$ cat config.mk
export PLATFORM = asap7
export DESIGN_NAME = atm_controller
export DESIGN_NICKNAME = d
export VERILOG_FILES = /design/src/rtl/atm_controller.sv
export SDC_FILE = /design/constraint.sdc
export NUM_CORES = 1
export LEC_CHECK = 0
export ABC_AREA = 1
export ABC_CLOCK_PERIOD_IN_PS = 290
export CAP_MARGIN = 20
export CORE_MARGIN = 1
export CORE_UTILIZATION = 51
export CORNER = BC
export DETAILED_ROUTE_END_ITERATION = 8
export DONT_BUFFER_PORTS = 1
export HOLD_SLACK_MARGIN = 15.0
export MAX_ROUTING_LAYER = M5
export PLACE_DENSITY = 0.71
export SLEW_MARGIN = 20
export SYNTH_ARGS = -nofsm -noshare
export SYNTH_HDL_FRONTEND = slang
export SYNTH_SLANG_ARGS = --single-unit
export TNS_END_PERCENT = 5
$ cat constraint.sdc
# times in ps, capacitances in fF
create_clock -name clk -period 290 [get_ports clk]
set_input_delay 14.5 -clock clk [delete_from_list [all_inputs] [get_ports clk]]
set_output_delay 14.5 -clock clk [all_outputs]
set_load 1 [all_outputs]
$ cat src/rtl/atm_controller.sv
// ATM responder: card/PIN session control, failed-attempt tracking with card
// blocking, and deposit/withdrawal against a stored 64-bit balance.
module atm_controller #(
  parameter logic [15:0] PIN          = 16'h4756,
  parameter logic [63:0] BALANCE_INIT = 64'd50000,
  parameter logic [1:0]  MAX_TRIES    = 2'd3
) (
  input  logic        clk,
  input  logic        rst,
  input  logic        tarjeta_recibida,
  input  logic        tipo_trans,
  input  logic [3:0]  digito,
  input  logic        digito_stb,
  input  logic [31:0] monto,
  input  logic        monto_stb,
  output logic        balance_actualizado,
  output logic        entregar_dinero,
  output logic        pin_incorrecto,
  output logic        advertencia,
  output logic        bloqueo,
  output logic        fondos_insuficientes,
  output logic [63:0] balance
);

  typedef enum logic [2:0] {
    IDLE,
    PIN_ENTRY,
    PIN_CHECK,
    WAIT_TRANS,
    BLOCKED
  } state_t;

  state_t      state_q, state_d;
  logic [2:0]  cnt_q, cnt_d;
  logic [15:0] pin_q, pin_d;
  logic [1:0]  tries_q, tries_d;
  logic [63:0] balance_q, balance_d;
  logic        bal_upd_q, bal_upd_d;
  logic        entregar_q, entregar_d;
  logic        pin_inc_q, pin_inc_d;
  logic        adv_q, adv_d;
  logic        bloq_q, bloq_d;
  logic        fondos_q, fondos_d;

  logic [1:0]  tries_inc;
  logic [63:0] monto_ext;

  // Deposit never wraps: a carry out of bit 63 pins the balance at all-ones.
  function automatic logic [63:0] sat_add(input logic [63:0] bal,
                                          input logic [63:0] amt);
    logic [64:0] sum;
    sum = {1'b0, bal} + {1'b0, amt};
    return sum[64] ? {64{1'b1}} : sum[63:0];
  endfunction

  assign tries_inc = tries_q + 2'd1;
  assign monto_ext = {32'd0, monto};

  // Next-state and registered-output logic; pulses default low every cycle.
  always_comb begin
    state_d    = state_q;
    cnt_d      = cnt_q;
    pin_d      = pin_q;
    tries_d    = tries_q;
    balance_d  = balance_q;
    bal_upd_d  = 1'b0;
    entregar_d = 1'b0;
    pin_inc_d  = 1'b0;
    fondos_d   = 1'b0;
    adv_d      = adv_q;
    bloq_d     = bloq_q;

    case (state_q)
      IDLE: begin
        if (tarjeta_recibida) begin
          state_d = PIN_ENTRY;
          cnt_d   = 3'd0;
          pin_d   = 16'd0;
        end
      end

      PIN_ENTRY: begin
        // Non-decimal digits are shifted in as-is; they simply fail the compare.
        if (digito_stb) begin
          pin_d = {pin_q[11:0], digito};
          cnt_d = cnt_q + 3'd1;
          if (cnt_q == 3'd3) begin
            state_d = PIN_CHECK;
          end
        end
      end

      PIN_CHECK: begin
        if (pin_q == PIN) begin
          state_d = WAIT_TRANS;
          tries_d = 2'd0;
          adv_d   = 1'b0;
        end else begin
          tries_d   = tries_inc;
          pin_inc_d = 1'b1;
          if (tries_inc == MAX_TRIES) begin
            bloq_d  = 1'b1;
            adv_d   = 1'b0;
            state_d = BLOCKED;
          end else begin
            if (tries_inc == MAX_TRIES - 2'd1) begin
              adv_d = 1'b1;
            end
            state_d = PIN_ENTRY;
            cnt_d   = 3'd0;
            pin_d   = 16'd0;
          end
        end
      end

      WAIT_TRANS: begin
        if (monto_stb) begin
          state_d = IDLE;
          if (!tipo_trans) begin
            balance_d = sat_add(balance_q, monto_ext);
            bal_upd_d = 1'b1;
          end else if (monto_ext <= balance_q) begin
            balance_d  = balance_q - monto_ext;
            bal_upd_d  = 1'b1;
            entregar_d = 1'b1;
          end else begin
            fondos_d = 1'b1;
          end
        end
      end

      BLOCKED: begin
        bloq_d = 1'b1;
      end

      default: begin
        state_d = IDLE;
      end
    endcase
  end

  // State and output registers; reset discards any session in progress.
  always_ff @(posedge clk or negedge rst) begin
    if (!rst) begin
      state_q    <= IDLE;
      cnt_q      <= 3'd0;
      pin_q      <= 16'd0;
      tries_q    <= 2'd0;
      balance_q  <= BALANCE_INIT;
      bal_upd_q  <= 1'b0;
      entregar_q <= 1'b0;
      pin_inc_q  <= 1'b0;
      adv_q      <= 1'b0;
      bloq_q     <= 1'b0;
      fondos_q   <= 1'b0;
    end else begin
      state_q    <= state_d;
      cnt_q      <= cnt_d;
      pin_q      <= pin_d;
      tries_q    <= tries_d;
      balance_q  <= balance_d;
      bal_upd_q  <= bal_upd_d;
      entregar_q <= entregar_d;
      pin_inc_q  <= pin_inc_d;
      adv_q      <= adv_d;
      bloq_q     <= bloq_d;
      fondos_q   <= fondos_d;
    end
  end

  assign balance_actualizado  = bal_upd_q;
  assign entregar_dinero      = entregar_q;
  assign pin_incorrecto       = pin_inc_q;
  assign advertencia          = adv_q;
  assign bloqueo              = bloq_q;
  assign fondos_insuficientes = fondos_q;
  assign balance              = balance_q;

endmodule

==> results of run 1 <==
## sequential cells by signal (all words and copies together) (netlist names)
signal	flops
balance	64
pin_q	16
cnt_q	3
state_q	3
tries_q	2
advertencia	1
balance_actualizado	1
bloqueo	1
entregar_dinero	1
fondos_insuficientes	1
pin_incorrecto	1
## repair_timing
item	4_1_cts	5_1_grt
endpoints found under the setup margin	59	65
pin swaps	22	25
setup buffers	12	3
endpoints found under the hold margin	170	18
gates cloned	1	0
hold buffers	131	19
## worst min path at each step
stage / from / to / slack, ps / depth (start not counted)
global route: tipo_trans / balance[4]$_DFFE_PN1P_ / 15 / 6
finish: rst / state_q[0]$_DFFE_PN0P_ / 14 / 6
detailed placement: rst / pin_q[3]$_DFFE_PN0P_ / 4 / 0
global placement: rst / tries_q[1]$_DFFE_PN0P_ / 5 / 0
floorplan: rst / balance[14]$_DFFE_PN1P_ / -11 / 0
CTS: tipo_trans / balance[52]$_DFFE_PN0P_ / -35 / 2
## kinds of logic after synthesis
| logic type | Yosys count | synth area share (%) |
|---|---|---|
| DFF | 94 | 16.1 |
| AOI/OAI and AO/OA | 584 | 30.5 |
| and+or+nand+nor | 850 | 36.1 |
| xor gates and xnor gates | 96 | 6.95 |
| other | 1 | 0.0198 |
| adders and majority gates | 10 | 0.659 |
| buffers and inverters | 422 | 9.67 |
## synthesized netlist by cell type (all sizes together), types with 6 or more instances
| cell type | count |
|---|---|
| DFFASRHQN | 94 |
| BUF | 76 |
| AND4 | 25 |
| MAJ | 8 |
| OA21 | 29 |
| AND2 | 117 |
| NAND3 | 41 |
| XOR2 | 68 |
| OR2 | 9 |
| NOR3 | 11 |
| AOI22 | 20 |
| NOR2 | 295 |
| OAI21 | 228 |
| XNOR2 | 28 |
| INV | 346 |
| OAI22 | 14 |
| OR4 | 24 |
| NAND2 | 249 |
| AO21 | 47 |
| AOI21 | 241 |
| OR3 | 6 |
| AND3 | 69 |
## worst reg2reg max path: cells and delay by family (launching register included)
kind | cells | stage delay [ps]
AO/OA/AOI/OAI | 7 | 131
AND/OR/NAND/NOR | 3 | 45
flip-flops | 1 | 54
buffers and inverters | 3 | 56
## report_power, final
| group | internal [mW] | switching (mW) | total [mW] |
|---|---|---|---|
| sequential | 0.764 | 0.263 | 1.03 |
| clock | 0.101 | 0.230 | 0.332 |
| combinational | 2.46 | 3.55 | 6.01 |
## area by class of cell
class	instances	area (um2)	share of cell area [%]
inverter	346	15.4	5.88
sequential	94	35.6	13.6
multi-input combinational	1540	165	63.3
tap	152	4.43	1.70
timing repair buffer	391	33.7	12.9
clock inverter	7	1.85	0.708
clock buffer	9	0.919	0.351
tie	94	4.11	1.57
## metrics by stage
step                setup slack (ps)  TNS (ps)  instances  area [um2]  util [%]
global route                   -16.3      -625       2633         261      61.3
floorplan                      -25.9      -950       2150         225         -
CTS                            -4.75     -81.2       2611         259      60.7
detailed placement             -9.61      -183       2452         245      57.3
finish                         -10.8      -284       2633         261      61.3
global placement               -6.73     -89.6       2452         245      57.3
## per-layer routing
metal | vias to the layer above | track usage (%) | share of wire (%)
M7 | - | - | 0
M6 | 0 | - | 0
M5 | 0 | 3.01 | 2.9
M4 | 174 | 6.09 | 16
M3 | 1497 | 31.9 | 50
M2 | 10500 | 33.0 | 32
M1 | 7359 | - | -
==> metrics.cfg, run 1 <==
[route]
routed_wl_mm=6.83
via_per_inst=7.43
drc_errors=0
wl_m4_mm=1.07
drtIter0Drc=315
drt-m2-wl_mm=2.17
vias=19600
route.m3.wl_mm=3.39
wire_per_inst_um=2.59
ant_nets=0
first_pass_iters=6

[final_layout]
fill_cells=2331
diodes=0
nNetsFinal=2520
syn2layout_area_growth_pct=18.1
final_common_cell=INVx1
drive_gt1_share_pct=28.6
layout_common_cells=INVx1, NOR2x1, AOI21x1

[setup_path]
slowest_stage=DFFASRHQNx1
crit_start=balance[5]$_DFFE_PN0P_
r2r_slack_ps=-11
crit_arrival_ps=343
reg2reg_depth=13
crit_chain=BUFx3, NOR2x1, AOI21x1, OAI21x1, AOI21x1, OAI21x1, AOI21x1, NAND3x1, OAI21x1, NOR2x2, BUFx6f, BUFx12f, AOI22x1
path_class=reg2reg
cp_max_fo=7
r2r-end=balance[13]$_DFFE_PN0P_
worstSetupEndpoint=balance[13]$_DFFE_PN0P_
reg2reg_from=balance[5]$_DFFE_PN0P_
cp.required_ps=332
crit_path_max_incr_delay_ps=54
startpoint_type=flip-flop
cp_top_family=compound AO/OA/AOI/OAI gates
critPathBufInv=3
endpoint_kind=flip-flop
path_depth=13

[pwr]
total_power_mw=7.37
power_density_nw_per_um2=28200
peakVddDrop_uv=8230
p_leak_nw=155

[global_route]
grt_max_degree=95
gr-total-overflow=0
grt_pass1_wl_mm=9.88
grt_pass1_vias=17600
grt_usage_pct=19.8

[cts]
cts_buffers=9
clk_path_buf_depth=2
cts-htree-levels=3
cts_tree=done
root_buffer=BUFx4
cts_sinks=94
clk_pin_slew_ps=27
clkLatencyLatePin_ps=59

[sta]
period_needed_ps=301
drv_slew=0
final_hold_viol_count=0
finalSetupViolCount=54
holdWs_ps=13.5
fin_crit_sh_pct=104
clock.fmax_mhz=3320
max_slew_margin_pct=24.9
fin_skew_ps=6.82
fin_ws_ps=-10.8
rsz0062_at_grt=true
tightest_slew_ps=240

[synthesis]
yosysUniqueCellTypes=37
syn_area_um2=221
postSynthCellCount=2057
netlist.top_cell.by_area=DFFASRHQNx1
synth_top_area_share_pct=16.1
synth.avg_cell_area_um2=0.108
seq_area_frac_synth_pct=16.1
ys_warn_count=1
ys_async_sr_fraction_pct=100
synth-seq-cells=94
synthTopCellsByArea=DFFASRHQNx1, AOI21x1, OAI21x1
ys.flop_type=DFFASRHQNx1

[floorplan]
die_area_um2=521
io_pins=112
start_util_pct=51.9
rows=76
core-area_um2=427
die_w_um=22.8
chipHeight_um=22.8

[placed_design]
numPortBuffers=0
dp_hpwl_mm=5.63
gp_congestion=0.766

[status]
violations=setup timing
run_status=finished with violations

[job]
maxCapViolations=0

[hold_path]
min_path_type=in2async

Note: power is estimated with default switching activity, not from simulation.
==> run 2: changes to the inputs <==
- CTS_BUF_LIST: unset -> BUFx16f_ASAP7_75t_R
==> run 2 against run 1 <==
Net effect: the run still ends with setup timing unresolved; routed wire length fell by 1.5%; maximum frequency barely moved; sequential power barely moved; largest cell class unchanged; first-iteration DRC count fell by 17%; utilization fell by 0.73 points; highest routed layer unchanged.
==> metrics.cfg, run 2 (synthesis gave the netlist of run 1 again) <==
[pwr]
p_int_mw=3.43
switching_share_pct=54.0
peakVddDrop_uv=8780
power_density_nw_per_um2=28900
total_power_mw=7.46
seq_power_share_pct=13.8
switchingPower_mw=4.03
p_leak_nw=154
clkPwrFrac_pct=7.6
p_comb_share_pct=78.5

[setup_path]
path_class=reg2reg
startpoint_type=flip-flop
cp_max_fo=14
reg2reg_depth=12
r2r-end=balance[34]$_DFFE_PN0P_
worstSetupEndpoint=balance[34]$_DFFE_PN0P_
reg2reg_from=balance[3]$_DFFE_PN0P_
crit_start=balance[3]$_DFFE_PN0P_
endpoint_kind=flip-flop
cp.required_ps=317
crit_arrival_ps=327
r2r_slack_ps=-11

[cts]
clkLatencyLatePin_ps=43
cts_tree=done
clk_path_buf_depth=2
cts_buffers=9
root_buffer=BUFx16f
hold_buffers=69
cts-htree-levels=3
cts_sinks=94
clk_pin_slew_ps=13

[job]
maxCapViolations=0

[sta]
fin_skew_ps=5.23
finalSetupViolCount=54
fin_ws_ps=-10.7
tightest_slew_ps=184
final_hold_viol_count=0
rsz0062_at_grt=true
clock.fmax_mhz=3330
drv_slew=0
max_slew_margin_pct=42.5
period_needed_ps=301
fin_crit_sh_pct=104

[route]
vias=19300
ant_nets=0
first_pass_iters=4
routed_wl_mm=6.72
wire_per_inst_um=2.63
drc_errors=0
drtIter0Drc=263
via_per_inst=7.52

[floorplan]
die_area_um2=521
chipHeight_um=22.8
core-area_um2=427
start_util_pct=51.9
die_w_um=22.8
rows=76
io_pins=112

[placed_design]
dp_hpwl_mm=5.63
numPortBuffers=0
placed_cells=2452
gp_congestion=0.766

[hold_path]
min_path_type=in2reg

[global_route]
gr-total-overflow=0
grt_max_degree=89
grt_pass1_vias=17400
grt_usage_pct=20.0
grt_pass1_wl_mm=9.89

[final_layout]
largest_reg_flops=64
final_common_cell=INVx1
nNetsFinal=2448
syn2layout_area_growth_pct=16.6
diodes=0
drive_gt1_share_pct=26.2
fill_cells=2324
finalNonFillerCells=2561
layout_common_cells=INVx1, NOR2x1, AOI21x1

[status]
run_status=finished with violations
violations=setup timing

run 2: changes by cell type in the layout (fill, tap and decap cells not counted), sizes merged:
cell	before	now
BUF	400	328
run 2: metrics by stage:
step	utilization, %	instance area (um2)	TNS (ps)	hold slack [ps]	setup WS [ps]
after floorplan	-	225	-950	-11.3	-25.9
after global placement	57.3	245	-89.6	5.48	-6.73
after detailed placement	57.3	245	-183	3.51	-9.61
after CTS	60.2	257	-39.1	7.04	-3.16
after global routing	60.5	258	-686	13.2	-15.5
final	60.5	258	-318	17.5	-10.7
run 2: final cells by class:
type	instances	area, um2	area share (%)
Multi-Input combinational cell	1540	165	63.9
Tap cell	152	4.43	1.72
Clock buffer	9	2.89	1.12
Sequential cell	94	35.6	13.8
Clock inverter	7	1.85	0.717
Timing Repair Buffer	319	29.0	11.2
Tie cell	94	4.11	1.59
Inverter	346	15.4	5.96
run 2: how the worst min path moves through the flow:
stage	startpoint	cells past startpoint	end	slack, ps
3_3_place_gp	rst	0	tries_q[1]$_DFFE_PN0P_	5
5_1_grt	tipo_trans	3	balance[29]$_DFFE_PN0P_	13
3_5_place_dp	rst	0	pin_q[3]$_DFFE_PN0P_	4
2_1_floorplan	rst	0	balance[14]$_DFFE_PN1P_	-11
6_report	tipo_trans	3	balance[29]$_DFFE_PN0P_	18
4_1_cts	tipo_trans	3	balance[29]$_DFFE_PN0P_	7
run 2: per-layer routing:
| layer | up-vias | GRT usage [%] | routed length (um) |
|---|---|---|---|
| M1 | 7216 | - | - |
| M2 | 10400 | 32.7 | 2170 |
| M3 | 1451 | 31.9 | 3330 |
| M4 | 149 | 6.68 | 1020 |
| M5 | 0 | 3.29 | 205 |
| M6 | 0 | - | 0 |
| M7 | - | - | 0 |
run 2: repair_timing:
| item | 4_1_cts | 5_1_grt |
|---|---|---|
| endpoints found under the hold margin | 140 | 1 |
| cloned | 1 | 0 |
| pin swaps | 14 | 13 |
| setup endpoints to repair | 58 | 65 |
| setup buffers | 15 | 8 |
run 2: worst max-delay path, cell delays in order, from the launching register on:
cell and delay, ps:
DFFASRHQNx1 54, XNOR2x2 32, NOR2x1 12, INVx1 11, BUFx3 15, OR4x1 28
NOR2x1 14, AOI21x1 11, NAND3x1 17, OAI21x1 25, BUFx6f 28, OA21x2 22
NOR2x1 7
run 2: power groups by stage:
stage          clock network, mW  logic [mW]  registers, mW
2_1_floorplan                  0        4.46          0.946
3_3_place_gp                   0        5.53           1.03
3_5_place_dp                   0        5.58           1.03
4_1_cts                    0.572        5.76           1.02
5_1_grt                    0.585        6.04           1.04
6_report                   0.570        5.85           1.03
==> run 3: changes to the inputs <==
--- a/config.mk
+++ b/config.mk
@@ -18,3 +18,3 @@
 export MAX_ROUTING_LAYER = M5
-export PLACE_DENSITY = 0.71
+export PLACE_DENSITY = 0.8
 export SLEW_MARGIN = 20
--- a/constraint.sdc
+++ b/constraint.sdc
@@ -4,2 +4,2 @@
 set_output_delay 14.5 -clock clk [all_outputs]
-set_load 1 [all_outputs]
+set_load 2 [all_outputs]
==> run 3 against run 2 <==
Net effect: the flow still finishes with violations (setup timing); die area unchanged; flip-flop and latch count unchanged; clock skew up 0.77 ps; count of clock-buffer cells in the layout unchanged; register-to-register slack better by 2 ps; critical endpoint is now balance[19]$_DFFE_PN0P_.
==> metrics.cfg, run 3 (synthesis gave the netlist of run 1 again) <==
[status]
run_status=finished with violations
violations=setup timing

[route]
via_per_inst=7.60
ant_nets=0
routed_wl_mm=6.63
drc_errors=0
first_pass_iters=4
drtIter0Drc=391
wire_per_inst_um=2.59
vias=19400

[sta]
tightest_slew_ps=179
period_needed_ps=299
clock.fmax_mhz=3350
final_hold_viol_count=0
finalSetupViolCount=53
fin_skew_ps=6.00
max_slew_margin_pct=44.1
fin_ws_ps=-8.74
rsz0062_at_grt=true
drv_slew=0
fin_crit_sh_pct=103

[pwr]
total_power_mw=7.49
p_leak_nw=152
power_density_nw_per_um2=29100
peakVddDrop_uv=9040

[setup_path]
slowest_stage=DFFASRHQNx1
startpoint_type=flip-flop
path_class=reg2reg
endpoint_kind=flip-flop
cp_top_family=compound AO/OA/AOI/OAI gates
timing.critical_path.mode_cell=AOI21x1
reg2reg_from=balance[5]$_DFFE_PN0P_
crit_start=balance[5]$_DFFE_PN0P_
critPathBufInv=2
crit_chain=XNOR2x2, NOR2x2, INVx2, NOR2x1, AOI21x1, OAI21x1, AOI21x1, NAND2x1, NOR2x1, AOI21x1, BUFx10, NOR2x1, AOI21x1
cp_max_fo=23
crit_path_max_incr_delay_ps=53
cp.required_ps=317
crit_arrival_ps=326

[floorplan]
rows=76
die_area_um2=521
start_util_pct=51.9
core-area_um2=427
io_pins=112
chipHeight_um=22.8
die_w_um=22.8

[global_route]
use_m4_pct=6.79
grt_max_degree=89
grt_use_m3_pct=31.0
gr-total-overflow=0
grt_pass1_wl_mm=9.74
grt_usage_pct=19.5
grtUsagem2_pct=31.1
grt_pass1_vias=17700
grt_busiest_layer=M2

[final_layout]
drive_gt1_share_pct=26.2
final_common_cell=INVx1
layout_common_cells=INVx1, NOR2x1, AOI21x1
largest_reg_flops=64
fill_cells=2110
syn2layout_area_growth_pct=16.1
diodes=0
nNetsFinal=2441
postLayoutCoreUtil_pct=60.3

[cts]
clk_pin_slew_ps=12
cts_buffers=9
clk_path_buf_depth=2
clkLatencyLatePin_ps=44
root_buffer=BUFx16f
cts_sinks=94
cts-htree-levels=3
cts_tree=done

[job]
maxCapViolations=0

[placed_design]
gp_congestion=0.817
numPortBuffers=0
dp_hpwl_mm=5.52

[hold_path]
min_from=monto[17]
min_path_type=in2reg

run 3: changes by cell type in the layout (fill, tap and decap cells not counted), moves of 3 or more:
cell,change
BUFx3,-17
NOR2x2,-4
CKINVDCx5p33,-3
INVx2,+4
NAND2x1,-7
NOR2x1,+4
BUFx2,+16
NAND2x2,+7
run 3: power breakdown:
group          internal [mW]  switching [mW]  leakage, nW  total, mW
Combinational           2.32            3.56          138       5.88
Sequential             0.768           0.262         10.8       1.03
Clock                  0.308           0.266         3.72      0.575
Total                   3.40            4.09          152       7.49
run 3: final cells by class:
| class | count | area [um2] | area share (%) |
|---|---|---|---|
| tie | 94 | 4.11 | 1.60 |
| inverter | 346 | 15.4 | 5.97 |
| timing repair buffer | 312 | 27.7 | 10.8 |
| clock buffer | 9 | 2.89 | 1.12 |
| tap | 152 | 4.43 | 1.72 |
| sequential | 94 | 35.6 | 13.9 |
| multi-input combinational | 1540 | 165 | 64.2 |
| clock inverter | 7 | 1.90 | 0.737 |
run 3: path summary, 6_finish.rpt:
check                                     endpoint  slack (ps)  cells past startpoint
setup / recovery           balance[19]$_DFFE_PN0P_          -9                     13
hold / removal             balance[17]$_DFFE_PN0P_          17                      4
setup reg to reg           balance[19]$_DFFE_PN0P_          -9                     13
hold reg to reg              pin_q[15]$_DFFE_PN0P_          37                      1
max in group asynchronous  balance[16]$_DFFE_PN0P_         195                      5
min in group asynchronous     pin_q[3]$_DFFE_PN0P_          26                      5
run 3: tightest hold or removal path, cell delays in order:
cell and delay (ps):
BUFx2 11, XNOR2x2 21, XOR2x2 18, AOI22x1 7
run 3: what timing repair did:
item                                   in CTS  in global routing
cloned                                      0                  1
setup buffers                               2                 19
setup endpoints to repair                  60                 63
pin swaps                                   4                 17
hold buffers                               86                  0
endpoints found under the hold margin     142                  0
run 3: routing by layer:
metal | vias to the layer above | routed length [um]
M7 | - | 0
M6 | 0 | 0
M5 | 0 | 283
M4 | 253 | 1170
M3 | 1682 | 3250
M2 | 10300 | 1920
M1 | 7201 | -
run 3: stage by stage:
stage	cell area, um2	std cells	hold slack [ps]	setup TNS, ps	setup slack, ps
3_5_place_dp	243	2430	1.06	-168	-7.13
4_1_cts	255	2534	15.4	-46.6	-3.72
6_report	257	2554	16.6	-236	-8.74
3_3_place_gp	243	2430	1.49	-2.89	-0.767
2_1_floorplan	226	2150	-11.3	-974	-22.1
5_1_grt	257	2554	16.0	-502	-14.3
